This design was run with modified .lib files in place of the original ASAP7 PDK's. Gate delays, capacitances and power were changed (see the excerpt below), so these are not the results of the original ASAP7. The PDK's .lef, .gds and wire RC files are unchanged.

$ cat src/rtl/final_adder_pkg.sv
// Shared widths, float bias and pairing FSM encoding for the final adder stages.
package final_adder_pkg;
  localparam int CORDIC_DATA_WIDTH = 22;
  localparam int FLOAT_DATA_WIDTH  = 32;
  localparam int FRAC_BITS         = 20;
  localparam int FLOAT_BIAS        = 127;

  typedef enum logic {
    WAIT_FIRST  = 1'b0,
    WAIT_SECOND = 1'b1
  } pair_state_t;
endpackage

$ cat src/rtl/stage_3_fixed_to_float.sv
// Exact signed Q2.20 to IEEE-754 single conversion (combinational, no rounding needed).
module fixed_to_float
  import final_adder_pkg::*;
(
  input  logic [CORDIC_DATA_WIDTH-1:0] fixed,
  output logic [FLOAT_DATA_WIDTH-1:0]  result
);
  logic                         sign;
  logic [CORDIC_DATA_WIDTH-1:0] mag;
  logic [4:0]                   lead;
  logic [44:0]                  shifted;
  logic [7:0]                   exponent;

  // Sign/magnitude split, leading-one search and field packing.
  always_comb begin
    sign = fixed[CORDIC_DATA_WIDTH-1];
    // -2.0 (0x200000) negates to itself, which reads correctly as unsigned 2^21
    mag  = sign ? (22'd0 - fixed) : fixed;
    lead = 5'd0;
    for (int i = 0; i < CORDIC_DATA_WIDTH; i++) begin
      if (mag[i]) lead = 5'(i);
      else        lead = lead;
    end
    // Move the leading one to bit 23 so the bits beneath it form the mantissa
    shifted  = {23'd0, mag} << (5'd23 - lead);
    exponent = 8'(FLOAT_BIAS - FRAC_BITS) + {3'd0, lead};
    if (mag == 22'd0) result = 32'h0000_0000;
    else              result = {sign, exponent, shifted[22:0]};
  end
endmodule

$ cat src/rtl/stage_3.sv
// Converts CORDIC cosines to float and pairs them with their squares for the adder tail.
// Optional macro STAGE_3_ORPHAN_FLUSH_EN: emit a lone trailing element as a half-zero pair.
module stage_3
  import final_adder_pkg::*;
(
  input  logic                         clk,
  input  logic                         rst,
  input  logic                         clk_en,
  input  logic [CORDIC_DATA_WIDTH-1:0] result_in,
  input  logic [FLOAT_DATA_WIDTH-1:0]  squared_in,
  input  logic                         valid_in,
  input  logic                         pipeline_cleared_in,
  output logic [FLOAT_DATA_WIDTH-1:0]  cos_one,
  output logic [FLOAT_DATA_WIDTH-1:0]  cos_two,
  output logic [FLOAT_DATA_WIDTH-1:0]  sq_one,
  output logic [FLOAT_DATA_WIDTH-1:0]  sq_two,
  output logic                         pair_valid,
  output logic                         done
);
  logic [FLOAT_DATA_WIDTH-1:0] conv;
  logic                        a_valid;
  logic [FLOAT_DATA_WIDTH-1:0] a_cos;
  logic [FLOAT_DATA_WIDTH-1:0] a_sq;
  logic [FLOAT_DATA_WIDTH-1:0] slot_cos;
  logic [FLOAT_DATA_WIDTH-1:0] slot_sq;
  pair_state_t                 state;

  fixed_to_float u_conv (
    .fixed  (result_in),
    .result (conv)
  );

  // Stage A capture, pairing FSM and registered pair/done outputs.
  always_ff @(posedge clk) begin
    if (!rst) begin
      state      <= WAIT_FIRST;
      a_valid    <= 1'b0;
      a_cos      <= 32'h0000_0000;
      a_sq       <= 32'h0000_0000;
      slot_cos   <= 32'h0000_0000;
      slot_sq    <= 32'h0000_0000;
      cos_one    <= 32'h0000_0000;
      cos_two    <= 32'h0000_0000;
      sq_one     <= 32'h0000_0000;
      sq_two     <= 32'h0000_0000;
      pair_valid <= 1'b0;
      done       <= 1'b0;
    end else begin
      // The pulse drops on every edge, even while the pipeline is stalled
      pair_valid <= 1'b0;
      if (clk_en) begin
        a_valid <= valid_in;
        if (valid_in) begin
          a_cos <= conv;
          a_sq  <= squared_in;
        end
        done <= (state == WAIT_FIRST) & ~a_valid & pipeline_cleared_in;
        case (state)
          WAIT_FIRST: begin
            if (a_valid) begin
              slot_cos <= a_cos;
              slot_sq  <= a_sq;
              state    <= WAIT_SECOND;
            end
          end
          WAIT_SECOND: begin
            if (a_valid) begin
              cos_one    <= slot_cos;
              sq_one     <= slot_sq;
              cos_two    <= a_cos;
              sq_two     <= a_sq;
              pair_valid <= 1'b1;
              state      <= WAIT_FIRST;
            end else if (pipeline_cleared_in && !valid_in) begin
`ifdef STAGE_3_ORPHAN_FLUSH_EN
              cos_one    <= slot_cos;
              sq_one     <= slot_sq;
              cos_two    <= 32'h0000_0000;
              sq_two     <= 32'h0000_0000;
              pair_valid <= 1'b1;
`endif
              state      <= WAIT_FIRST;
            end
          end
          default: state <= WAIT_FIRST;
        endcase
      end
    end
  end
endmodule

$ cat config.mk
export PLATFORM = asap7
export DESIGN_NAME = stage_3
export DESIGN_NICKNAME = d
export VERILOG_FILES = /design/src/rtl/final_adder_pkg.sv /design/src/rtl/stage_3_fixed_to_float.sv /design/src/rtl/stage_3.sv
export SDC_FILE = /design/constraint.sdc
export NUM_CORES = 1
export LEC_CHECK = 0
export ABC_AREA = 1
export ABC_CLOCK_PERIOD_IN_PS = 2820
export BUFFER_PORTS_ARGS = -buffer_cell BUFx2_ASAP7_75t_R
export CORE_ASPECT_RATIO = 0.75
export CORE_MARGIN = 0.5
export CORE_UTILIZATION = 50
export CORNER = TC
export DETAILED_ROUTE_END_ITERATION = 10
export PLACE_DENSITY = 0.76
export SKIP_LAST_GASP = 1
export SLEW_MARGIN = 20
export SYNTH_ARGS = -nofsm -noshare
export SYNTH_HDL_FRONTEND = slang
export SYNTH_HIERARCHICAL = 1
export SYNTH_MINIMUM_KEEP_SIZE = 0
export SYNTH_SLANG_ARGS = --single-unit
export TC_NLDM_LIB_FILES = /design/modified/asap7sc7p5t_AO_RVT_TT_nldm_211120.lib /design/modified/asap7sc7p5t_INVBUF_RVT_TT_nldm_220122.lib /design/modified/asap7sc7p5t_OA_RVT_TT_nldm_211120.lib /design/modified/asap7sc7p5t_SIMPLE_RVT_TT_nldm_211120.lib /design/modified/asap7sc7p5t_SEQ_RVT_TT_nldm_220123.lib
$ cat constraint.sdc
# times in ps, capacitances in fF
create_clock -name clk -period 2820 [get_ports clk]
set_input_delay 846 -clock clk [delete_from_list [all_inputs] [get_ports clk]]
set_output_delay 846 -clock clk [all_outputs]
set_load 10 [all_outputs]
$ cat asap7_excerpts/config.mk
# Some lines of asap7/config.mk
# A value set with ?= is a default, which the design's own settings replace.
export DONT_USE_CELLS          = *x1p*_ASAP7* *xp*_ASAP7*
export DONT_USE_CELLS          += SDF* ICG*
export MIN_ROUTING_LAYER       ?= M2
export MIN_CLK_ROUTING_LAYER   ?= M4
export MAX_ROUTING_LAYER       ?= M7
$ cat asap7_excerpts/tech.lef
# Some lines of asap7/lef/asap7_tech_1x_201209.lef
LAYER M2
  TYPE ROUTING ;
  DIRECTION HORIZONTAL ;
  WIDTH 0.018 ;
  PITCH 0.045 0.036 ;
END M2
LAYER M3
  TYPE ROUTING ;
  DIRECTION VERTICAL ;
  PITCH 0.036 ;
  WIDTH 0.018 ;
END M3
LAYER M4
  TYPE ROUTING ;
  DIRECTION HORIZONTAL ;
  PITCH 0.048 ;
  WIDTH 0.024 ;
END M4
LAYER M5
  TYPE ROUTING ;
  DIRECTION VERTICAL ;
  PITCH 0.048 ;
  WIDTH 0.024 ;
END M5
LAYER M6
  TYPE ROUTING ;
  DIRECTION HORIZONTAL ;
  PITCH 0.064 ;
  WIDTH 0.032 ;
END M6
LAYER M7
  TYPE ROUTING ;
  DIRECTION VERTICAL ;
  PITCH 0.064 ;
  WIDTH 0.032 ;
  TYPE ROUTING ;
  DIRECTION VERTICAL ;
END M7
# Some lines of asap7/lef/asap7sc7p5t_28_R_1x_220121a.lef
SITE asap7sc7p5t
  CLASS CORE ;
  SIZE 0.054 BY 0.270 ;
END asap7sc7p5t
$ cat asap7_excerpts/setRC.tcl
# Some lines of asap7/setRC.tcl
# kohm/um and fF/um, for estimates until the routed wires are extracted.
set_layer_rc -layer M2 -resistance 4.62311E-02 -capacitance 1.84542E-01
set_layer_rc -layer M3 -resistance 3.63251E-02 -capacitance 1.53955E-01
set_layer_rc -layer M4 -resistance 2.03083E-02 -capacitance 1.89434E-01
set_layer_rc -layer M5 -resistance 1.93005E-02 -capacitance 1.71593E-01
set_layer_rc -layer M6 -resistance 1.18619E-02 -capacitance 1.76146E-01
set_layer_rc -layer M7 -resistance 1.25311E-02 -capacitance 1.47030E-01
set_wire_rc -signal -resistance 3.23151E-02 -capacitance 1.73323E-01
set_wire_rc -clock -resistance 5.13971E-02 -capacitance 1.44549E-01
$ cat asap7_excerpts/modified/cells.lib
/* Modified .lib (not the original ASAP7 values) */
/* An excerpt, not the whole library; the values are the modified ones that the flow read. It holds,
   for a selection of cell families, the type with the most total area after synthesis of the first
   run. It also covers part of the worst setup path after synthesis of the first run. Some of that
   path's arcs have their delay table, with only the index points near the path's slews and loads.
   The other tables are samples, cut to their first index points. Units and nominal conditions, the
   same in each file, are given once. Everything else is left out. */
/* /design/modified/asap7sc7p5t_AO_RVT_TT_nldm_211120.lib (modified) */
library (asap7sc7p5t_AO_RVT_TT_nldm_211120) {
  delay_model : table_lookup;
  capacitive_load_unit (1,ff);
  leakage_power_unit : "1pW";
  time_unit : "1ps";
  voltage_unit : "1V";
  nom_voltage : 0.7;
  lu_table_template (delay_template_7x7_x1) {
    variable_1 : input_net_transition;
    variable_2 : total_output_net_capacitance;
  }
  cell (AOI21x1_ASAP7_75t_R) {
    area : 0.11664;
    leakage_power () {
      value : 293.275;
    }
    pin (Y) {
      direction : output;
      function : "(!A1 * !B) + (!A2 * !B)";
      timing () {
        related_pin : "A1";
        timing_sense : negative_unate;
        timing_type : combinational;
        cell_rise (delay_template_7x7_x1) {
          index_1 ("5, 10");
          index_2 ("0.36, 0.72, 1.44");
          values ( \
            "15.2144, 18.0597, 23.5268", \
            "17.5367, 20.355, 25.8549" \
          );
        }
      }
    }
    pin (A1) {
      direction : input;
      capacitance : 1.05689;
      rise_capacitance : 1.04389;
      fall_capacitance : 1.05689;
    }
    pin (A2) {
      direction : input;
      capacitance : 0.915125;
      rise_capacitance : 0.915125;
      fall_capacitance : 0.914342;
    }
    pin (B) {
      direction : input;
      capacitance : 1.07765;
      rise_capacitance : 1.07765;
      fall_capacitance : 1.07578;
    }
  }
}
/* /design/modified/asap7sc7p5t_INVBUF_RVT_TT_nldm_220122.lib (modified) */
library (asap7sc7p5t_INVBUF_RVT_TT_nldm_211120) {
  lu_table_template (delay_template_7x7_x1) {
    variable_1 : input_net_transition;
    variable_2 : total_output_net_capacitance;
  }
  cell (BUFx2_ASAP7_75t_R) {
    area : 0.0729;
    leakage_power () {
      value : 264.666;
    }
    pin (Y) {
      direction : output;
      function : "A";
    }
    pin (A) {
      direction : input;
      capacitance : 0.598392;
      rise_capacitance : 0.598392;
      fall_capacitance : 0.598338;
    }
  }
  cell (BUFx6f_ASAP7_75t_R) {
    area : 0.1458;
    pin (Y) {
      direction : output;
      function : "A";
      timing () {
        related_pin : "A";
        timing_sense : positive_unate;
        timing_type : combinational;
        cell_fall (delay_template_7x7_x1) {
          index_1 ("5, 10, 20");
          index_2 ("5.76, 11.52, 23.04");
          values ( \
            "21.9062, 26.4556, 34.5761", \
            "24.1228, 28.6814, 36.8144", \
            "28.4095, 32.9685, 41.0822" \
          );
        }
      }
    }
    pin (A) {
      direction : input;
      capacitance : 1.34721;
      rise_capacitance : 1.34589;
      fall_capacitance : 1.34721;
    }
  }
  cell (INVx1_ASAP7_75t_R) {
    area : 0.04374;
    leakage_power () {
      value : 81.8541;
    }
    pin (Y) {
      direction : output;
      function : "!A";
      timing () {
        related_pin : "A";
        timing_sense : negative_unate;
        timing_type : combinational;
        cell_rise (delay_template_7x7_x1) {
          index_1 ("5, 10, 20");
          index_2 ("0.72, 1.44");
          values ( \
            "7.45972, 10.6286", \
            "9.39531, 12.5452", \
            "12.5207, 16.4901" \
          );
        }
      }
    }
    pin (A) {
      direction : input;
      capacitance : 0.588932;
      rise_capacitance : 0.588932;
      fall_capacitance : 0.588665;
    }
  }
}
/* /design/modified/asap7sc7p5t_OA_RVT_TT_nldm_211120.lib (modified) */
library (asap7sc7p5t_OA_RVT_TT_nldm_211120) {
  lu_table_template (delay_template_7x7_x1) {
    variable_1 : input_net_transition;
    variable_2 : total_output_net_capacitance;
  }
  cell (OA21x2_ASAP7_75t_R) {
    area : 0.10206;
    leakage_power () {
      value : 371.648;
    }
    pin (Y) {
      direction : output;
      function : "(A1 * B) + (A2 * B)";
      timing () {
        related_pin : "A2";
        timing_sense : positive_unate;
        timing_type : combinational;
        cell_rise (delay_template_7x7_x1) {
          index_1 ("10, 20");
          index_2 ("1.44, 2.88");
          values ( \
            "33.8167, 39.4744", \
            "38.6255, 44.3349" \
          );
        }
      }
    }
    pin (A1) {
      direction : input;
      capacitance : 0.732183;
      rise_capacitance : 0.722231;
      fall_capacitance : 0.732183;
    }
    pin (A2) {
      direction : input;
      capacitance : 0.772056;
      rise_capacitance : 0.77078;
      fall_capacitance : 0.772056;
    }
    pin (B) {
      direction : input;
      capacitance : 0.755903;
      rise_capacitance : 0.755903;
      fall_capacitance : 0.745947;
    }
  }
}
/* /design/modified/asap7sc7p5t_SIMPLE_RVT_TT_nldm_211120.lib (modified) */
library (asap7sc7p5t_SIMPLE_RVT_TT_nldm_211120) {
  lu_table_template (delay_template_7x7_x1) {
    variable_1 : input_net_transition;
    variable_2 : total_output_net_capacitance;
  }
  power_lut_template (power_template_7x7_x1) {
    variable_1 : input_transition_time;
    variable_2 : total_output_net_capacitance;
  }
  cell (AND3x1_ASAP7_75t_R) {
    area : 0.08748;
    leakage_power () {
      value : 108.821;
    }
    pin (Y) {
      direction : output;
      function : "(A * B * C)";
      timing () {
        related_pin : "C";
        timing_sense : positive_unate;
        timing_type : combinational;
        cell_rise (delay_template_7x7_x1) {
          index_1 ("10, 20, 40");
          index_2 ("0.72, 1.44");
          values ( \
            "28.1699, 32.511", \
            "30.2015, 34.5312", \
            "33.5677, 38.0037" \
          );
        }
      }
      internal_power () {
        related_pin : "C";
        rise_power (power_template_7x7_x1) {
          index_1 ("5, 10, 20");
          index_2 ("0.72, 1.44, 2.88");
          values ( \
            "0.190377, 0.198681, 0.207607", \
            "0.184116, 0.19204, 0.20102", \
            "0.174887, 0.182076, 0.186537" \
          );
        }
      }
    }
    pin (A) {
      direction : input;
      capacitance : 0.666423;
      rise_capacitance : 0.665685;
      fall_capacitance : 0.666423;
    }
    pin (B) {
      direction : input;
      capacitance : 0.624907;
      rise_capacitance : 0.624907;
      fall_capacitance : 0.611444;
    }
    pin (C) {
      direction : input;
      capacitance : 0.624088;
      rise_capacitance : 0.624088;
      fall_capacitance : 0.609383;
    }
  }
  cell (NAND2x1_ASAP7_75t_R) {
    area : 0.08748;
    leakage_power () {
      value : 135.029;
    }
    pin (Y) {
      direction : output;
      function : "(!A) + (!B)";
      timing () {
        related_pin : "A";
        timing_sense : negative_unate;
        timing_type : combinational;
        cell_rise (delay_template_7x7_x1) {
          index_1 ("5, 10");
          index_2 ("0.72, 1.44");
          values ( \
            "17.4335, 22.4134", \
            "20.3154, 25.4587" \
          );
        }
      }
    }
    pin (A) {
      direction : input;
      capacitance : 1.0595;
      rise_capacitance : 1.0595;
      fall_capacitance : 1.02075;
    }
    pin (B) {
      direction : input;
      capacitance : 1.05965;
      rise_capacitance : 1.05806;
      fall_capacitance : 1.05965;
    }
  }
  cell (NOR2x2_ASAP7_75t_R) {
    area : 0.1458;
    pin (Y) {
      direction : output;
      function : "(!A * !B)";
      timing () {
        related_pin : "B";
        timing_sense : negative_unate;
        timing_type : combinational;
        cell_fall (delay_template_7x7_x1) {
          index_1 ("10, 20, 40, 80");
          index_2 ("5.76, 11.52");
          values ( \
            "16.9954, 26.7607", \
            "20.6171, 30.3212", \
            "27.1331, 37.7057", \
            "36.3423, 50.3539" \
          );
        }
      }
    }
    pin (A) {
      direction : input;
      capacitance : 1.93079;
      rise_capacitance : 1.86264;
      fall_capacitance : 1.93079;
    }
    pin (B) {
      direction : input;
      capacitance : 2.05083;
      rise_capacitance : 2.05083;
      fall_capacitance : 2.04352;
    }
  }
  cell (NOR3x1_ASAP7_75t_R) {
    area : 0.16038;
    leakage_power () {
      value : 209.857;
    }
    pin (Y) {
      direction : output;
      function : "(!A * !B * !C)";
      internal_power () {
        related_pin : "C";
        rise_power (power_template_7x7_x1) {
          index_1 ("5, 10");
          index_2 ("0.72, 1.44, 2.88");
          values ( \
            "0.876154, 0.877409, 0.880393", \
            "0.871725, 0.874765, 0.876734" \
          );
        }
      }
    }
    pin (A) {
      direction : input;
      capacitance : 1.31584;
      rise_capacitance : 1.31584;
      fall_capacitance : 1.31276;
    }
    pin (B) {
      direction : input;
      capacitance : 1.27821;
      rise_capacitance : 1.22697;
      fall_capacitance : 1.27821;
    }
    pin (C) {
      direction : input;
      capacitance : 1.2352;
      rise_capacitance : 1.17855;
      fall_capacitance : 1.2352;
    }
  }
  cell (TIELOx1_ASAP7_75t_R) {
    area : 0.04374;
    leakage_power () {
      value : 2.63239;
    }
    pin (L) {
      direction : output;
      function : "0";
    }
  }
  cell (XOR2x2_ASAP7_75t_R) {
    area : 0.16038;
    leakage_power () {
      value : 387.658;
    }
    pin (Y) {
      direction : output;
      function : "(A * !B) + (!A * B)";
      timing () {
        related_pin : "A";
        timing_sense : positive_unate;
        timing_type : combinational;
        when : "!B";
        cell_rise (delay_template_7x7_x1) {
          index_1 ("5, 10");
          index_2 ("1.44, 2.88");
          values ( \
            "26.6529, 31.1731", \
            "28.0487, 32.5658" \
          );
        }
      }
    }
    pin (A) {
      direction : input;
      capacitance : 0.893212;
      rise_capacitance : 0.813973;
      fall_capacitance : 0.893212;
    }
    pin (B) {
      direction : input;
      capacitance : 0.94287;
      rise_capacitance : 0.94287;
      fall_capacitance : 0.935407;
    }
  }
}
/* /design/modified/asap7sc7p5t_SEQ_RVT_TT_nldm_220123.lib (modified) */
library (asap7sc7p5t_SEQ_RVT_TT_nldm_220123) {
  lu_table_template (delay_template_7x7) {
    variable_1 : input_net_transition;
    variable_2 : total_output_net_capacitance;
  }
  power_lut_template (passive_power_template_7x1) {
    variable_1 : input_transition_time;
  }
  cell (DFFHQNx1_ASAP7_75t_R) {
    area : 0.2916;
    leakage_power () {
      value : 539.882;
    }
    pin (QN) {
      direction : output;
      function : "IQN";
      timing () {
        related_pin : "CLK";
        timing_sense : non_unate;
        timing_type : rising_edge;
        cell_rise (delay_template_7x7) {
          index_1 ("5, 10, 20");
          index_2 ("0.72, 1.44, 2.88");
          values ( \
            "82.9875, 91.6125, 105.66", \
            "86.042, 94.6768, 108.727", \
            "91.8092, 100.446, 114.495" \
          );
        }
      }
    }
    pin (CLK) {
      direction : input;
      capacitance : 0.531704;
      rise_capacitance : 0.531403;
      fall_capacitance : 0.531704;
      internal_power () {
        when : "(!D * !QN)";
        fall_power (passive_power_template_7x1) {
          index_1 ("5, 10, 20");
          values ( \
            "0.694343, 0.69019, 0.683052" \
          );
        }
      }
    }
    pin (D) {
      direction : input;
      capacitance : 0.625881;
      rise_capacitance : 0.625881;
      fall_capacitance : 0.622391;
    }
    ff (IQN,IQNN) {
      clocked_on : "CLK";
      next_state : "!D";
    }
  }
}
# results with the modified .lib
### After elaboration in Yosys (flattened, before gate mapping)

Cells that the tools add are included.

* register bits after elaboration: 260

* add/sub/neg operators: 3
* shifts and indexed selects: 1
* muxes and demuxes: 27
* bitwise logic cells: 4
* reductions and logical operators: 7

Operator list (number)
* two-way mux 32 bit: 1
* two-way mux 4 bit: 8
* two-way mux 5 bit: 6
* left shift 22 x 5 -> 23 bit: 1
* zero test 22 bit: 1
* two-way mux 22 bit: 1
* subtractor 1 x 22 -> 22 bit (first input constant): 1
* two-way mux 3 bit: 4
* AND reduction 3 bit: 3
* adder 7 x 5 -> 8 bit (first input constant): 1
* subtractor 5 bit (first input constant): 1
* two-way mux 1 bit: 4
* two-way mux 2 bit: 2
* bitwise AND 1 bit: 2
* NOT 1 bit: 2
* one-hot mux 1 bit (2 select lines): 1
* AND reduction 2 bit: 1
* logical AND 1 bit: 1
* zero test 1 bit: 1

### Depth between registers and ports, before layout

Gate-level depths: netlist of the first run.

* depth after elaboration: 26
* depth in mapped cells: 36
* mapped depth without buffers: 35

### Modules after synthesis

The synthesis of the first run kept the hierarchy.

Modules (own cells, without submodules)
* stage_3: instances 1, cells each 1342, area an instance 179.261 µm², sequential area each 75.816 µm²
* fixed_to_float: instances 1, cells each 415, area an instance 44.600 µm², sequential area each 0.000 µm²

### Least setup slack after synthesis of the first run

Ideal clock, no wire load.

* path kind: input to register
* from: in result_in[0]
* to: reg a_cos[15]
* arrival: 1509.7 ps
* required time: 2783.2 ps
* setup slack: 1273.5 ps
* stages on the path: 27
* path buffers: 2
* path through: BUFx6f > NOR2x2 > AND4x2 > AND3x1 > NOR2x1 > NOR2x1 > NOR2x2 > NOR3x2 > AND4x1 > NOR2x1 > NOR2x1 > NOR2x1 > NOR2x1 > NOR2x1 > NOR2x1 > NOR2x1 > NOR2x2 > NOR2x2 > BUFx12f > NOR2x1 > NOR2x1 > NOR2x1 > OA21x2 > NOR2x1 > NOR2x1 > AND3x1 > OA21x2

* cells in the longest elaborated chain, start to end: 26
* elaborated cells on any way between the ends: 27
* those cells by class: 2 x add/sub; 1 x shift; 23 x mux; 1 x reduce/logical

RTL lines
* from (decl): line stage_3.sv:9 `input logic [CORDIC_DATA_WIDTH-1:0] result_in,`
* subtractor 1 x 22 -> 22 bit: line stage_3_fixed_to_float.sv:18 `mag = sign ? (22'd0 - fixed) : fixed;`
* two-way mux 22 bit (*): line stage_3_fixed_to_float.sv:18
* two-way mux 1 bit: line stage_3_fixed_to_float.sv:21 `if (mag[i]) lead = 5'(i);`
* two-way mux 2 bit (2 in a row): line stage_3_fixed_to_float.sv:21
* two-way mux 3 bit (4 in a row): line stage_3_fixed_to_float.sv:21
* two-way mux 4 bit (8 in a row): line stage_3_fixed_to_float.sv:21
* two-way mux 5 bit (6 in a row): line stage_3_fixed_to_float.sv:21
* subtractor 5 bit: line stage_3_fixed_to_float.sv:25 `shifted = {23'd0, mag} << (5'd23 - lead);`
* left shift 22 x 5 -> 23 bit: line stage_3_fixed_to_float.sv:25
* two-way mux 32 bit (*): line stage_3_fixed_to_float.sv:27 `if (mag == 22'd0) result = 32'h0000_0000;`
* via conv[15]: line stage_3.sv:20 `logic [FLOAT_DATA_WIDTH-1:0] conv;`
* to (signal assigned): line stage_3.sv:54 `a_cos <= conv;`
* to (decl): line stage_3.sv:22 `logic [FLOAT_DATA_WIDTH-1:0] a_cos;`

The timed path passes the listed nets; every way through them passes the cells marked *.
A chain may end at the register's enable or synchronous reset.

### Worst setup path in the final report of the first run

* from: in result_in[21]
* to: reg a_cos[15]

* cells in the longest elaborated chain, start to end: 25
* elaborated cells on any way between the ends: 27
* those cells by class: 2 x add/sub; 1 x shift; 23 x mux; 1 x reduce/logical

RTL lines (line)
* two-way mux 22 bit (*): stage_3_fixed_to_float.sv:18
* two-way mux 1 bit: stage_3_fixed_to_float.sv:21
* two-way mux 2 bit (2 in a row): stage_3_fixed_to_float.sv:21
* two-way mux 3 bit (4 in a row): stage_3_fixed_to_float.sv:21
* two-way mux 4 bit (8 in a row): stage_3_fixed_to_float.sv:21
* two-way mux 5 bit (6 in a row): stage_3_fixed_to_float.sv:21
* subtractor 5 bit: stage_3_fixed_to_float.sv:25
* left shift 22 x 5 -> 23 bit: stage_3_fixed_to_float.sv:25
* two-way mux 32 bit (*): stage_3_fixed_to_float.sv:27
* via conv[15]: stage_3.sv:20

Marked as above.

### The excerpt's cells in the synthesized netlist of the first run

Cells by type
* DFFHQNx1: number 260, area of all instances 75.816 µm²
* NOR3x1: number 300, area of all instances 48.114 µm²
* AND3x1: number 140, area of all instances 12.247 µm²
* INVx1: number 246, area of all instances 10.760 µm²
* OA21x2: number 82, area of all instances 8.369 µm²
* BUFx2: number 62, area of all instances 4.520 µm²
* NOR2x2: number 25, area of all instances 3.645 µm²
* BUFx6f: number 23, area of all instances 3.353 µm²
* XOR2x2: number 12, area of all instances 1.925 µm²
* AOI21x1: number 5, area of all instances 0.583 µm²
* NAND2x1: number 1, area of all instances 0.087 µm²
* TIELOx1: number 1, area of all instances 0.044 µm²
* other types (16): number 600, area of all instances 54.398 µm²
* all cells: number 1757, area of all instances 223.861 µm²

### Cell delays on the worst setup path before layout of the first run

Ideal clock, no wire load.

* path kind: input to register
* arrival at the input port: 846.0 ps

Arcs
* BUFx6f: arc A to Y, edges fall to fall, input transition 0.0 ps, fanout 7, output load 6.77 fF, cell delay 20.5 ps
* NOR2x2: arc A to Y, edges fall to rise, input transition 15.0 ps, fanout 5, output load 4.64 fF, cell delay 19.3 ps
* AND4x2: arc A to Y, edges rise to rise, input transition 25.8 ps, fanout 5, output load 4.16 fF, cell delay 53.6 ps
* AND3x1: arc A to Y, edges rise to rise, input transition 33.6 ps, fanout 2, output load 2.33 fF, cell delay 43.2 ps
* NOR2x1: arc B to Y, edges rise to fall, input transition 31.0 ps, fanout 2, output load 2.33 fF, cell delay 21.7 ps
* NOR2x1: arc B to Y, edges fall to rise, input transition 26.8 ps, fanout 1, output load 2.05 fF, cell delay 20.7 ps
* NOR2x2: arc B to Y, edges rise to fall, input transition 26.8 ps, fanout 5, output load 6.90 fF, cell delay 24.8 ps
* NOR3x2: arc B to Y, edges fall to rise, input transition 32.3 ps, fanout 3, output load 2.09 fF, cell delay 19.6 ps
* AND4x1: arc A to Y, edges rise to rise, input transition 21.4 ps, fanout 3, output load 2.88 fF, cell delay 48.3 ps
* NOR2x1: arc B to Y, edges rise to fall, input transition 38.6 ps, fanout 1, output load 1.01 fF, cell delay 17.2 ps
* NOR2x1: arc B to Y, edges fall to rise, input transition 17.9 ps, fanout 1, output load 1.02 fF, cell delay 13.6 ps
* NOR2x1: arc B to Y, edges rise to fall, input transition 16.4 ps, fanout 3, output load 2.60 fF, cell delay 18.2 ps
* [... 3 more ...]
* NOR2x1: arc B to Y, edges rise to fall, input transition 16.4 ps, fanout 1, output load 2.04 fF, cell delay 16.2 ps
* NOR2x2: arc B to Y, edges fall to rise, input transition 24.3 ps, fanout 8, output load 11.07 fF, cell delay 34.7 ps
* NOR2x2: arc B to Y, edges rise to fall, input transition 54.9 ps, fanout 4, output load 6.12 fF, cell delay 31.3 ps
* BUFx12f: arc A to Y, edges fall to fall, input transition 34.5 ps, fanout 10, output load 17.35 fF, cell delay 36.8 ps
* NOR2x1: arc B to Y, edges fall to rise, input transition 20.0 ps, fanout 2, output load 2.33 fF, cell delay 20.0 ps
* NOR2x1: arc B to Y, edges rise to fall, input transition 27.2 ps, fanout 1, output load 1.01 fF, cell delay 14.9 ps
* NOR2x1: arc B to Y, edges fall to rise, input transition 19.0 ps, fanout 2, output load 2.04 fF, cell delay 18.4 ps
* OA21x2: arc A1 to Y, edges rise to rise, input transition 26.5 ps, fanout 1, output load 1.02 fF, cell delay 41.0 ps
* NOR2x1: arc B to Y, edges rise to fall, input transition 16.8 ps, fanout 1, output load 1.00 fF, cell delay 12.4 ps
* NOR2x1: arc A to Y, edges fall to rise, input transition 14.6 ps, fanout 1, output load 0.62 fF, cell delay 12.1 ps
* AND3x1: arc C to Y, edges rise to rise, input transition 16.2 ps, fanout 1, output load 0.77 fF, cell delay 29.7 ps
* OA21x2: arc A2 to Y, edges rise to rise, input transition 16.2 ps, fanout 1, output load 0.63 fF, cell delay 33.6 ps

* arrival: 1509.7 ps
* required time: 2783.2 ps
* setup slack: 1273.5 ps

# results with the modified .lib
==> impl_summary.txt, run 1 <==
----------------------------------------------------
[Clocking]
  Maximum clock insertion buffer count ... 3
  Reg clk slew, reported paths ... 23 ps
  Number of buffers created by CTS ... 15
  Root cell of the clock tree ... BUFx8
  CTS HTree Levels ... 1
  Num Clock Sinks ... 260
  Clock tree from TritonCTS ... built
  Number of buffers added to fix hold violations after cts ... 0
  Buffer count from post-CTS setup fixing ... 0
  Worst-Skew Late Latency ... 109 ps
  Number of cells upsized or downsized after cts ... 0

[Route]
  Number of design rule violations left after detail routing ... 0
  Wire length reported by the detailed router ... slightly above 4000 µm
  First-pass DRT Iterations ... 4
  DR WL/cell ... slightly above 2 µm
  Routed via count ... 13.8k
  Starting DRT DRC Count ... about 260
  Post-detailed-route count of antenna-violating nets ... 0
  Avg Vias per Cell ... slightly below 7

[Placement]
  Placed cell count ... 1,980
  Hpwl dp ... between 2000 and 3000 µm
  Routability congestion estimate from global placement ... 0.569
  Placement Cell Area ... 231 µm²
  Place WS ... ~1000 ps
  Total of buffers placed on input and output ports ... 188

[STA]
  Worst-Margin Slew ... ~250 ps
  Setup repair after global routing missed its margin ... no
  Headroom to the max-slew limit ... 22.8%
  Number of slew-limit violations in the final report ... 0
  Final setup violation count ... 0
  Smallest setup slack after layout ... 1130 ps
  Part of the cycle the worst path needs ... between 50 and 60%
  Post-route setup TNS ... 0 ps
  Final worst path period need ... 1690 ps
  Fmax ... 592 MHz
  Number of endpoints with negative hold slack in the final report ... 0
  Clock skew after layout ... 10.4 ps

[Global route]
  Aggregate global-route resource usage ... 10.1%
  First-pass GRT wire length ... between 6000 and 7000 µm
  Aggregate global routing overflow ... 0
  Largest net degree at the start of global routing ... 90
  Number of global-route vias before repair ... 12.6k

[Die]
  Std-Cell Core Area ... 441 µm²
  Die Width ... roughly 25 µm
  Overall die area ... 491 µm²
  Starting density of the core ... 50.8%
  Number of ports placed on the die boundary ... roughly 190
  Die span in y ... 19.3 µm
  Rows ... 67

[Logic synthesis]
  YS warnings ... 33
  Flip-flop and latch count after synthesis ... 260
  Most frequent cells after synthesis ... NOR2x1, NOR3x1, DFFHQNx1, INVx1, AND3x1
  Top-count cell post-synth ... NOR2x1
  Total standard cell area after synthesis ... 224 µm²
  Count of cell types in the netlist ... 28
  Proportion of synthesized chip area in sequential cells ... 33.9%
  Synth area leaders ... DFFHQNx1, NOR3x1, NOR2x1, AND3x1, INVx1
  Synthesized netlist cell count ... 1,757
  Mean area per synthesized cell ... 0.127 µm²
  Proportion of register bits with asynchronous set or reset after synthesis ... 0%
  Cell taking the most area after synthesis ... DFFHQNx1
  Fraction of synthesized cell area taken by the top area cell type ... 33.9%
  Primary FF master, synth ... DFFHQNx1

[Power and ir drop]
  Power density over the cells ... ~1300 mW/mm²
  Share of total power consumed by net switching ... approximately 25%
  Comb pwr share ... 19.5%
  Seq pwr share ... 44.8%
  Internal power ... 0.233 mW
  Switching power summed over all nets ... 0.0778 mW
  Clk network pwr share ... a little over a third
  Maximum ir drop on the vdd rail ... about 630 µV
  Static Leakage ... 414 nW

[Critical path]
  Top fanout value on the critical path ... 27
  Crit-path slowest cell ... NOR2x2
  Stage delay of the slowest cell on the critical path ... approximately 100 ps
  Setup Crit Path Kind ... input port to flip-flop
  Critical Path Source Type ... input port
  Worst setup path startpoint ... result_in[21]
  Critical Path AT ... 1772 ps
  Most frequent cell on the critical path ... NOR2x1
  Kind of end point of the critical path ... flip-flop
  Origin of the critical flop-to-flop path ... state
  Worst path required time ... 2902 ps

[Final layout]
  Total Nets Final ... 1,922
  Area growth from synthesis to final layout ... 5.94%
  Total non-filler cell area in the finished layout ... about 240 µm²
  Fraction of final layout cells with drive strength greater than 1 ... 23.3%
  Post-route insts no fill ... 2,006
  Ant. Diodes ... 0

[Min path]
  Launch instance of the worst min-delay path ... slot_cos[29]
  Type of the most critical hold path ... flip-flop to flip-flop

[Flow run]
  Maximum capacitance violations ... 0

[Status]
  Run status ... finished clean

----------------------------------------------------
-- flip-flops by register name, indices dropped and copies added (netlist names), 32 cells and up --
signal,count
sq_two,32
cos_one,32
a_sq,32
slot_sq,32
a_cos,32
sq_one,32
slot_cos,32
cos_two,32
-- through the flow --
| step | total power [mW] | utilization [%] | hold slack, ps |
|---|---|---|---|
| after floorplan | 0.202 | - | 101 |
| after global placement | 0.205 | 52.4 | 102 |
| after detailed placement | 0.206 | 52.5 | 102 |
| after CTS | 0.312 | 53.8 | 93.4 |
| after global routing | 0.317 | 53.8 | 95.1 |
| final | 0.311 | 53.8 | 93.5 |
-- per-layer routing --
metal | GRT usage [%] | part of all wire, % | vias to the layer above | wire length [µm]
M1 | - | - | 5651 | -
M2 | 26.5 | 45 | 7399 | 1870
M3 | 19.1 | 45 | 618 | 1870
M4 | 1.76 | 7.1 | 149 | 295
M5 | 1.74 | 2.7 | 0 | 114
M6 | 0 | 0 | 0 | 0
M7 | 0 | 0 | - | 0
-- layout make-up --
class                      count  area [µm²]
clock buffer                  17        4.61
tap                          134        3.91
fill                        2248         203
multi-input combinational   1120         124
tie                            3       0.131
inverter                     256        11.5
sequential                   260        75.8
timing repair buffer         207        15.8
clock inverter                 9        1.15
-- placed cells by master (no fill, tap or decap) --
cell type / n
NOR3x1: 300
CKINVDCx5p33: 1
BUFx16f: 12
NOR2x2: 25
XOR2x2: 12
AND2x2: 72
BUFx3: 13
AOI21x1: 5
BUFx6f: 7
BUFx8: 3
BUFx4f: 2
OA21x2: 82
TIELOx1: 3
CKINVDCx10: 1
AOI211x1: 1
INVx3: 3
DFFHQNx1: 259
NAND2x1: 1
NOR3x2: 2
AND2x4: 1
INVx6: 2
AND4x2: 1
AND4x1: 4
INVx2: 7
BUFx2: 187
NOR2x1: 472
INVx8: 1
XNOR2x2: 1
AND3x1: 140
OA211x2: 1
DFFHQNx3: 1
INVx1: 250
-- critical path, delay by kind of cell --
kind            cells  cell delay [ps]
simple gates       30              717
buf+inv             3              157
compound gates      1               35
-- final timing paths --
check | endpoint | slack, ps | depth (start not counted)
max | a_cos[15] | 1130 | 34
min | cos_one[29] | 94 | 3
max reg2reg | cos_one[2] | 2149 | 5
min reg2reg | cos_one[29] | 94 | 3
-- cells by family after synthesis --
group | Yosys count | synth area share [%]
XOR/XNOR | 13 | 0.931
other | 1 | 0.0195
AND/OR/NAND/NOR | 1018 | 50.4
AO/OA/AOI/OAI | 89 | 4.13
buffers and inverters | 376 | 10.6
flip-flops | 260 | 33.9
-- power by group through the flow --
stage               clock network [mW]  logic (mW)  registers [mW]
floorplan                            0      0.0577           0.144
global placement                     0      0.0603           0.145
global route                     0.115      0.0630           0.140
CTS                              0.112      0.0608           0.140
detailed placement                   0      0.0607           0.145
finish                           0.111      0.0608           0.139
No activity file was read; power rests on OpenSTA's default activity.
==> inputs of run 2 (changes only) <==
--- a/config.mk
+++ b/config.mk
@@ -6,14 +6,14 @@
 export NUM_CORES = 1
 export LEC_CHECK = 0
 export ABC_AREA = 1
-export ABC_CLOCK_PERIOD_IN_PS = 2820
+export ABC_CLOCK_PERIOD_IN_PS = 1370
 export BUFFER_PORTS_ARGS = -buffer_cell BUFx2_ASAP7_75t_R
 export CORE_ASPECT_RATIO = 0.75
 export CORE_MARGIN = 0.5
 export CORE_UTILIZATION = 50
 export CORNER = TC
 export DETAILED_ROUTE_END_ITERATION = 10
-export PLACE_DENSITY = 0.76
+export PLACE_DENSITY = 0.79
 export SKIP_LAST_GASP = 1
 export SLEW_MARGIN = 20
 export SYNTH_ARGS = -nofsm -noshare
==> constraint.sdc (replaced) <==
# times in ps, capacitances in fF
create_clock -name clk -period 1370 [get_ports clk]
set_input_delay 411 -clock clk [delete_from_list [all_inputs] [get_ports clk]]
set_output_delay 411 -clock clk [all_outputs]
set_load 10 [all_outputs]
# results with the modified .lib
==> run 2 against run 1 <==
Effect of this change: clock skew rose by 2.6 ps; cell count rose by 0.35%; clock power rose by 130%.
==> impl_summary.txt, run 2 (synthesis results as in run 1) <==
----------------------------------------------------
[STA]
  Headroom to the max-slew limit ... 10.1% (was 22.8%)
  Final worst path period need ... 1138 ps
  Number of endpoints with negative hold slack in the final report ... 0 (unchanged)
  Worst-Margin Slew ... 288 ps (was 247 ps)
  Part of the cycle the worst path needs ... 83.0%
  Fmax ... 879 MHz
  Clock skew after layout ... 13.0 ps (was 10.4 ps)
  Post-route setup TNS ... 0 ps (unchanged)
  Number of slew-limit violations in the final report ... 0 (unchanged)
  Setup repair after global routing missed its margin ... no (unchanged)
  Final setup violation count ... 0 (unchanged)

[Critical path]
  Kind of end point of the critical path ... flip-flop (unchanged)
  Stage delay of the slowest cell on the critical path ... 64 ps (was 102 ps)
  Critical Path AT ... 1217 ps (was 1772 ps)
  Most frequent cell on the critical path ... NOR2x1 (unchanged)
  Crit-path slowest cell ... BUFx3 (was NOR2x2)
  Worst R2R Setup Slack ... 750 ps (was 2149 ps)
  Setup Crit Path Kind ... input port to flip-flop (unchanged)
  Critical Path Source Type ... input port (unchanged)
  Top fanout value on the critical path ... 22 (was 27)
  Worst path required time ... 1449 ps (was 2902 ps)

[Final layout]
  Ant. Diodes ... 0 (unchanged)
  Total Nets Final ... 1,929 (was 1,922)
  Post-route insts no fill ... 2,013 (was 2,006)
  Utilization after layout ... 54.5% (was 53.8%)
  Commonest non-fill, non-tap cell in the layout ... NOR2x1 (unchanged)
  Most used cells in the layout excluding fill and tap cells ... NOR2x1, NOR3x1, DFFHQNx1 (unchanged)
  Total non-filler cell area in the finished layout ... 240 µm² (was 237 µm²)
  Area growth from synthesis to final layout ... 7.16% (was 5.94%)
  Fraction of final layout cells with drive strength greater than 1 ... 23.7% (was 23.3%)

[Route]
  DR WL/cell ... 2.08 µm (was 2.07 µm)
  Post-detailed-route count of antenna-violating nets ... 0 (unchanged)
  Number of design rule violations left after detail routing ... 0 (unchanged)
  Avg Vias per Cell ... 6.93 (was 6.89)
  Starting DRT DRC Count ... 274 (was 257)
  First-pass DRT Iterations ... 4 (unchanged)
  Wire length reported by the detailed router ... 4180 µm (was 4150 µm)
  Routed via count ... 14.0k (was 13.8k)

[Global route]
  Number of global-route vias before repair ... 12.9k (was 12.6k)
  Aggregate global routing overflow ... 0 (unchanged)
  Global-route M2 utilization ... 26.4% (was 26.5%)
  Largest net degree at the start of global routing ... 85 (was 90)
  Aggregate global-route resource usage ... 10.2% (was 10.1%)
  Top Usage Layer GRT ... M2 (unchanged)
  M4 track demand over resource in global routing ... 1.82% (was 1.76%)
  M3 demand-to-capacity share in global routing ... 19.7% (was 19.1%)
  First-pass GRT wire length ... 6550 µm (was 6450 µm)

[Power and ir drop]
  Power density over the cells ... 2800 mW/mm² (was 1310 mW/mm²)
  Share of total power consumed by net switching ... 24.4% (was 25.0%)
  Internal power ... 0.508 mW (was 0.233 mW)
  Switching power summed over all nets ... 0.164 mW (was 0.0778 mW)
  Comb pwr share ... 19.1% (was 19.5%)
  Power Total ... 0.672 mW (was 0.311 mW)
  Seq pwr share ... 42.7% (was 44.8%)
  Static Leakage ... 423 nW (was 414 nW)
  Maximum ir drop on the vdd rail ... 2000 µV (was 631 µV)
  Clk network pwr share ... 38.3% (was 35.6%)

[Die]
  Overall die area ... 491 µm² (unchanged)
  Starting density of the core ... 50.8% (unchanged)
  Die span in y ... 19.3 µm (unchanged)
  Rows ... 67 (unchanged)
  Die Width ... 25.4 µm (unchanged)
  Number of ports placed on the die boundary ... 189 (unchanged)
  Std-Cell Core Area ... 441 µm² (unchanged)

[Clocking]
  Number of buffers created by CTS ... 15 (unchanged)
  Number of cells upsized or downsized after cts ... 0 (unchanged)
  Num Clock Sinks ... 260 (unchanged)
  Buffer count from post-CTS setup fixing ... 0 (unchanged)
  Clock tree from TritonCTS ... built (unchanged)
  Maximum clock insertion buffer count ... 3 (unchanged)
  CTS HTree Levels ... 1 (unchanged)
  Reg clk slew, reported paths ... 29 ps (was 23 ps)
  Worst-Skew Late Latency ... 110 ps (was 109 ps)
  Number of buffers added to fix hold violations after cts ... 0 (unchanged)
  Root cell of the clock tree ... BUFx8 (unchanged)

[Placement]
  Total of buffers placed on input and output ports ... 188 (unchanged)
  Placed cell count ... 1,981 (was 1,980)
  Placement Cell Area ... 231 µm² (about the same)
  Hpwl dp ... 2830 µm (was 2860 µm)
  Routability congestion estimate from global placement ... 0.564 (was 0.569)

[Status]
  Run status ... finished clean (unchanged)

[Flow run]
  Maximum capacitance violations ... 0 (unchanged)

[Min path]
  Type of the most critical hold path ... flip-flop to flip-flop (unchanged)

----------------------------------------------------
run 2: final cells by class:
type	instances	area (µm²)
Clock buffer	18	5.37
Clock inverter	8	1.44
Fill cell	2169	201
Inverter	256	11.5
Multi-Input combinational cell	1120	124
Sequential cell	260	75.8
Tap cell	134	3.91
Tie cell	3	0.131
Timing Repair Buffer	214	17.5
run 2: power groups by stage:
stage	Combinational (mW)	Clock (mW)	Sequential, mW
floorplan	0.118	0	0.297
global placement	0.125	0	0.298
detailed placement	0.126	0	0.298
CTS	0.126	0.258	0.287
global route	0.132	0.265	0.287
finish	0.128	0.257	0.286
run 2: metal layers:
layer / wire [µm] / vias up
M7: 0 / -
M6: 0 / 0
M5: 115 / 0
M4: 315 / 154
M3: 1920 / 630
M2: 1820 / 7510
M1: - / 5665
run 2: path summary, 6_finish.rpt:
path,from,to,cells past startpoint
worst max-delay path,result_in[21],a_cos[22],36
worst min-delay path,slot_sq[6],sq_one[6],3
worst max register to register,a_valid,sq_two[26],5
worst min register to register,slot_sq[6],sq_one[6],3
run 2: worst max-delay path, delay by kind of cell:
family	cells	cell delay, ps
AND/OR/NAND/NOR	30	552
buffers and inverters	5	207
AO/OA/AOI/OAI	1	36
run 2: stage by stage:
step / worst slack, ps / hold WS [ps]
after floorplan: 259 / 101
after global placement: 124 / 102
after detailed placement: 117 / 102
after CTS: 240 / 88.3
after global routing: 210 / 89.8
final: 232 / 86.6
==> inputs of run 3 (changes only) <==
--- a/config.mk
+++ b/config.mk
@@ -6,7 +6,7 @@
 export NUM_CORES = 1
 export LEC_CHECK = 0
 export ABC_AREA = 1
-export ABC_CLOCK_PERIOD_IN_PS = 1370
+export ABC_CLOCK_PERIOD_IN_PS = 1002
 export BUFFER_PORTS_ARGS = -buffer_cell BUFx2_ASAP7_75t_R
 export CORE_ASPECT_RATIO = 0.75
 export CORE_MARGIN = 0.5
==> constraint.sdc (replaced) <==
# times in ps, capacitances in fF
create_clock -name clk -period 1002 [get_ports clk]
set_input_delay 300.6 -clock clk [delete_from_list [all_inputs] [get_ports clk]]
set_output_delay 300.6 -clock clk [all_outputs]
set_load 10 [all_outputs]
# results with the modified .lib
==> run 3 against run 2 <==
Effect of this change: sequential share of layout area down 0.61 points; hold slack improved by 5.6 ps; sequential cell count stayed put; clock-buffer cell count did not move; critical endpoint is now a_cos[5]; cell count increased by 2.3%; global-route usage rose by 0.12 points; critical path type unchanged.
==> impl_summary.txt, run 3 (synthesis results as in run 1) <==
----------------------------------------------------
[Status]
  Run status ... finished clean (unchanged)

[Die]
  Starting density of the core ... 50.8% (unchanged)
  Die Width ... 25.4 µm (unchanged)
  Overall die area ... 491 µm² (unchanged)
  Die span in y ... 19.3 µm (unchanged)
  Std-Cell Core Area ... 441 µm² (unchanged)
  Number of ports placed on the die boundary ... 189 (unchanged)
  Rows ... 67 (unchanged)

[STA]
  Setup repair after global routing missed its margin ... no (unchanged)
  Final worst path period need ... ~890 ps
  Part of the cycle the worst path needs ... slightly below 90%
  Worst-Margin Slew ... 245 ps (was 288 ps)
  Headroom to the max-slew limit ... 23.3% (was 10.1%)
  Final setup violation count ... 0 (unchanged)
  Number of endpoints with negative hold slack in the final report ... 0 (unchanged)
  Fmax ... 1120 MHz
  Clock skew after layout ... 10.5 ps (was 13.0 ps)
  Number of slew-limit violations in the final report ... 0 (unchanged)

[Critical path]
  Kind of end point of the critical path ... flip-flop (unchanged)
  Top fanout value on the critical path ... 6 (was 22)
  Worst path required time ... 1084 ps (was 1449 ps)
  Critical Path AT ... 974 ps (was 1217 ps)
  Setup Crit Path Kind ... input port to flip-flop (unchanged)
  Critical Path Source Type ... input port (unchanged)

[Clocking]
  CTS HTree Levels ... 1 (unchanged)
  Number of buffers added to fix hold violations after cts ... 0 (unchanged)
  Number of cells upsized or downsized after cts ... 0 (unchanged)
  Num Clock Sinks ... 260 (unchanged)
  Maximum clock insertion buffer count ... 3 (unchanged)
  Clock tree from TritonCTS ... built (unchanged)
  Worst-Skew Late Latency ... 110 ps (about the same)
  Reg clk slew, reported paths ... 23 ps (was 29 ps)
  Root cell of the clock tree ... BUFx8 (unchanged)
  Number of buffers created by CTS ... 15 (unchanged)
  Buffer count from post-CTS setup fixing ... 0 (unchanged)

[Min path]
  Type of the most critical hold path ... flip-flop to flip-flop (unchanged)

[Placement]
  Hpwl dp ... 2950 µm (was 2830 µm)
  Total of buffers placed on input and output ports ... 188 (unchanged)
  Placed cell count ... 2,028 (was 1,981)
  Routability congestion estimate from global placement ... 0.563 (was 0.564)

[Global route]
  Number of global-route vias before repair ... 13.1k (was 12.9k)
  Largest net degree at the start of global routing ... 105 (was 85)
  Aggregate global-route resource usage ... 10.3% (was 10.2%)
  First-pass GRT wire length ... 6610 µm (was 6550 µm)
  Aggregate global routing overflow ... 0 (unchanged)

[Final layout]
  Area used by multi-input combinational logic ... 124 µm² (unchanged)
  Utilization after layout ... 55.5% (was 54.5%)
  Commonest non-fill, non-tap cell in the layout ... NOR2x1 (unchanged)
  Ant. Diodes ... 0 (unchanged)
  Post-route insts no fill ... 2,059 (was 2,013)
  Flip-flop and latch area ... 75.8 µm² (unchanged)
  Fraction of final layout cells with drive strength greater than 1 ... 25.6% (was 23.7%)
  Most used cells in the layout excluding fill and tap cells ... NOR2x1, NOR3x1, DFFHQNx1 (unchanged)
  Area growth from synthesis to final layout ... 9.27% (was 7.16%)
  Fill cell total of the finished layout ... 2,203 (was 2,169)
  Total Nets Final ... 1,975 (was 1,929)

[Flow run]
  Maximum capacitance violations ... 0 (unchanged)

[Power and ir drop]
  Power density over the cells ... 3750 mW/mm² (was 2800 mW/mm²)
  Static Leakage ... 438 nW (was 423 nW)
  Maximum ir drop on the vdd rail ... 1820 µV (was 2000 µV)

[Route]
  First-pass DRT Iterations ... 4 (unchanged)
  Number of design rule violations left after detail routing ... 0 (unchanged)
  Post-detailed-route count of antenna-violating nets ... 0 (unchanged)
  Starting DRT DRC Count ... 286 (was 274)
  Avg Vias per Cell ... 6.87 (was 6.93)
  Routed via count ... 14.2k (was 14.0k)
  DR WL/cell ... 2.06 µm (was 2.08 µm)
  Wire length reported by the detailed router ... 4250 µm (was 4180 µm)

----------------------------------------------------
[run 3: changes by cell type in the layout (fill, tap and decap cells not counted), moves of 3 or more]
| cell | change |
|---|---|
| BUFx16f | -4 |
| BUFx24 | +3 |
| BUFx3 | +35 |
| BUFx6f | +12 |
[run 3: per-layer routing]
layer	track usage (%)	wire length, µm	share of wire, %
M7	0	0	0
M6	0	0	0
M5	1.85	123	2.9
M4	2.10	368	8.7
M3	19.5	1920	45
M2	26.9	1840	43
[run 3: layout make-up]
| cell class | instances | area share, % |
|---|---|---|
| tap | 134 | 1.60 |
| inverter | 256 | 4.68 |
| clock buffer | 18 | 2.06 |
| tie | 3 | 0.0536 |
| clock inverter | 8 | 0.590 |
| multi-input combinational | 1120 | 50.8 |
| sequential | 260 | 31.0 |
| timing repair buffer | 260 | 9.21 |
[run 3: power by group]
part	total (mW)	switching, mW	leakage, nW	internal [mW]
registers	0.392	0.00615	135	0.385
clock network	0.337	0.123	17.1	0.214
logic	0.189	0.0963	286	0.0924
[run 3: through the flow]
step	setup WS, ps	hold slack, ps	power, mW	TNS [ps]	area, µm²
after detailed placement	-6.37	102	0.594	-29.7	236
final	110	92.2	0.917	0	245
after floorplan	0.944	101	0.568	0	224
after CTS	120	92.2	0.919	0	243
after global placement	11.4	102	0.592	0	236
after global routing	92.6	96.3	0.936	0	245
[run 3: worst paths after layout]
| kind | start | endpoint | slack, ps | cells past startpoint |
|---|---|---|---|---|
| setup / recovery | result_in[2] | a_cos[5] | 110 | 26 |
| hold / removal | slot_sq[6] | sq_one[6] | 92 | 3 |
| setup reg to reg | a_valid | sq_two[1] | 414 | 7 |
| hold reg to reg | slot_sq[6] | sq_one[6] | 92 | 3 |
[run 3: worst max-delay path, cell delays in order]
cell,delay [ps]
BUFx2,20
NOR2x1,20
INVx1,17
NOR3x1,20
INVx2,21
NOR3x1,22
NOR2x1,23
NOR2x1,16
XOR2x2,43
NOR3x2,18
AND4x1,49
NOR2x1,19
NOR2x1,14
NOR2x1,19
NOR2x1,18
INVx1,12
OA21x2,39
NOR2x1,18
INVx1,28
BUFx3,45
NOR3x1,34
NOR2x1,20
NOR2x1,21
OA21x2,43
AND3x1,32
OA21x2,37
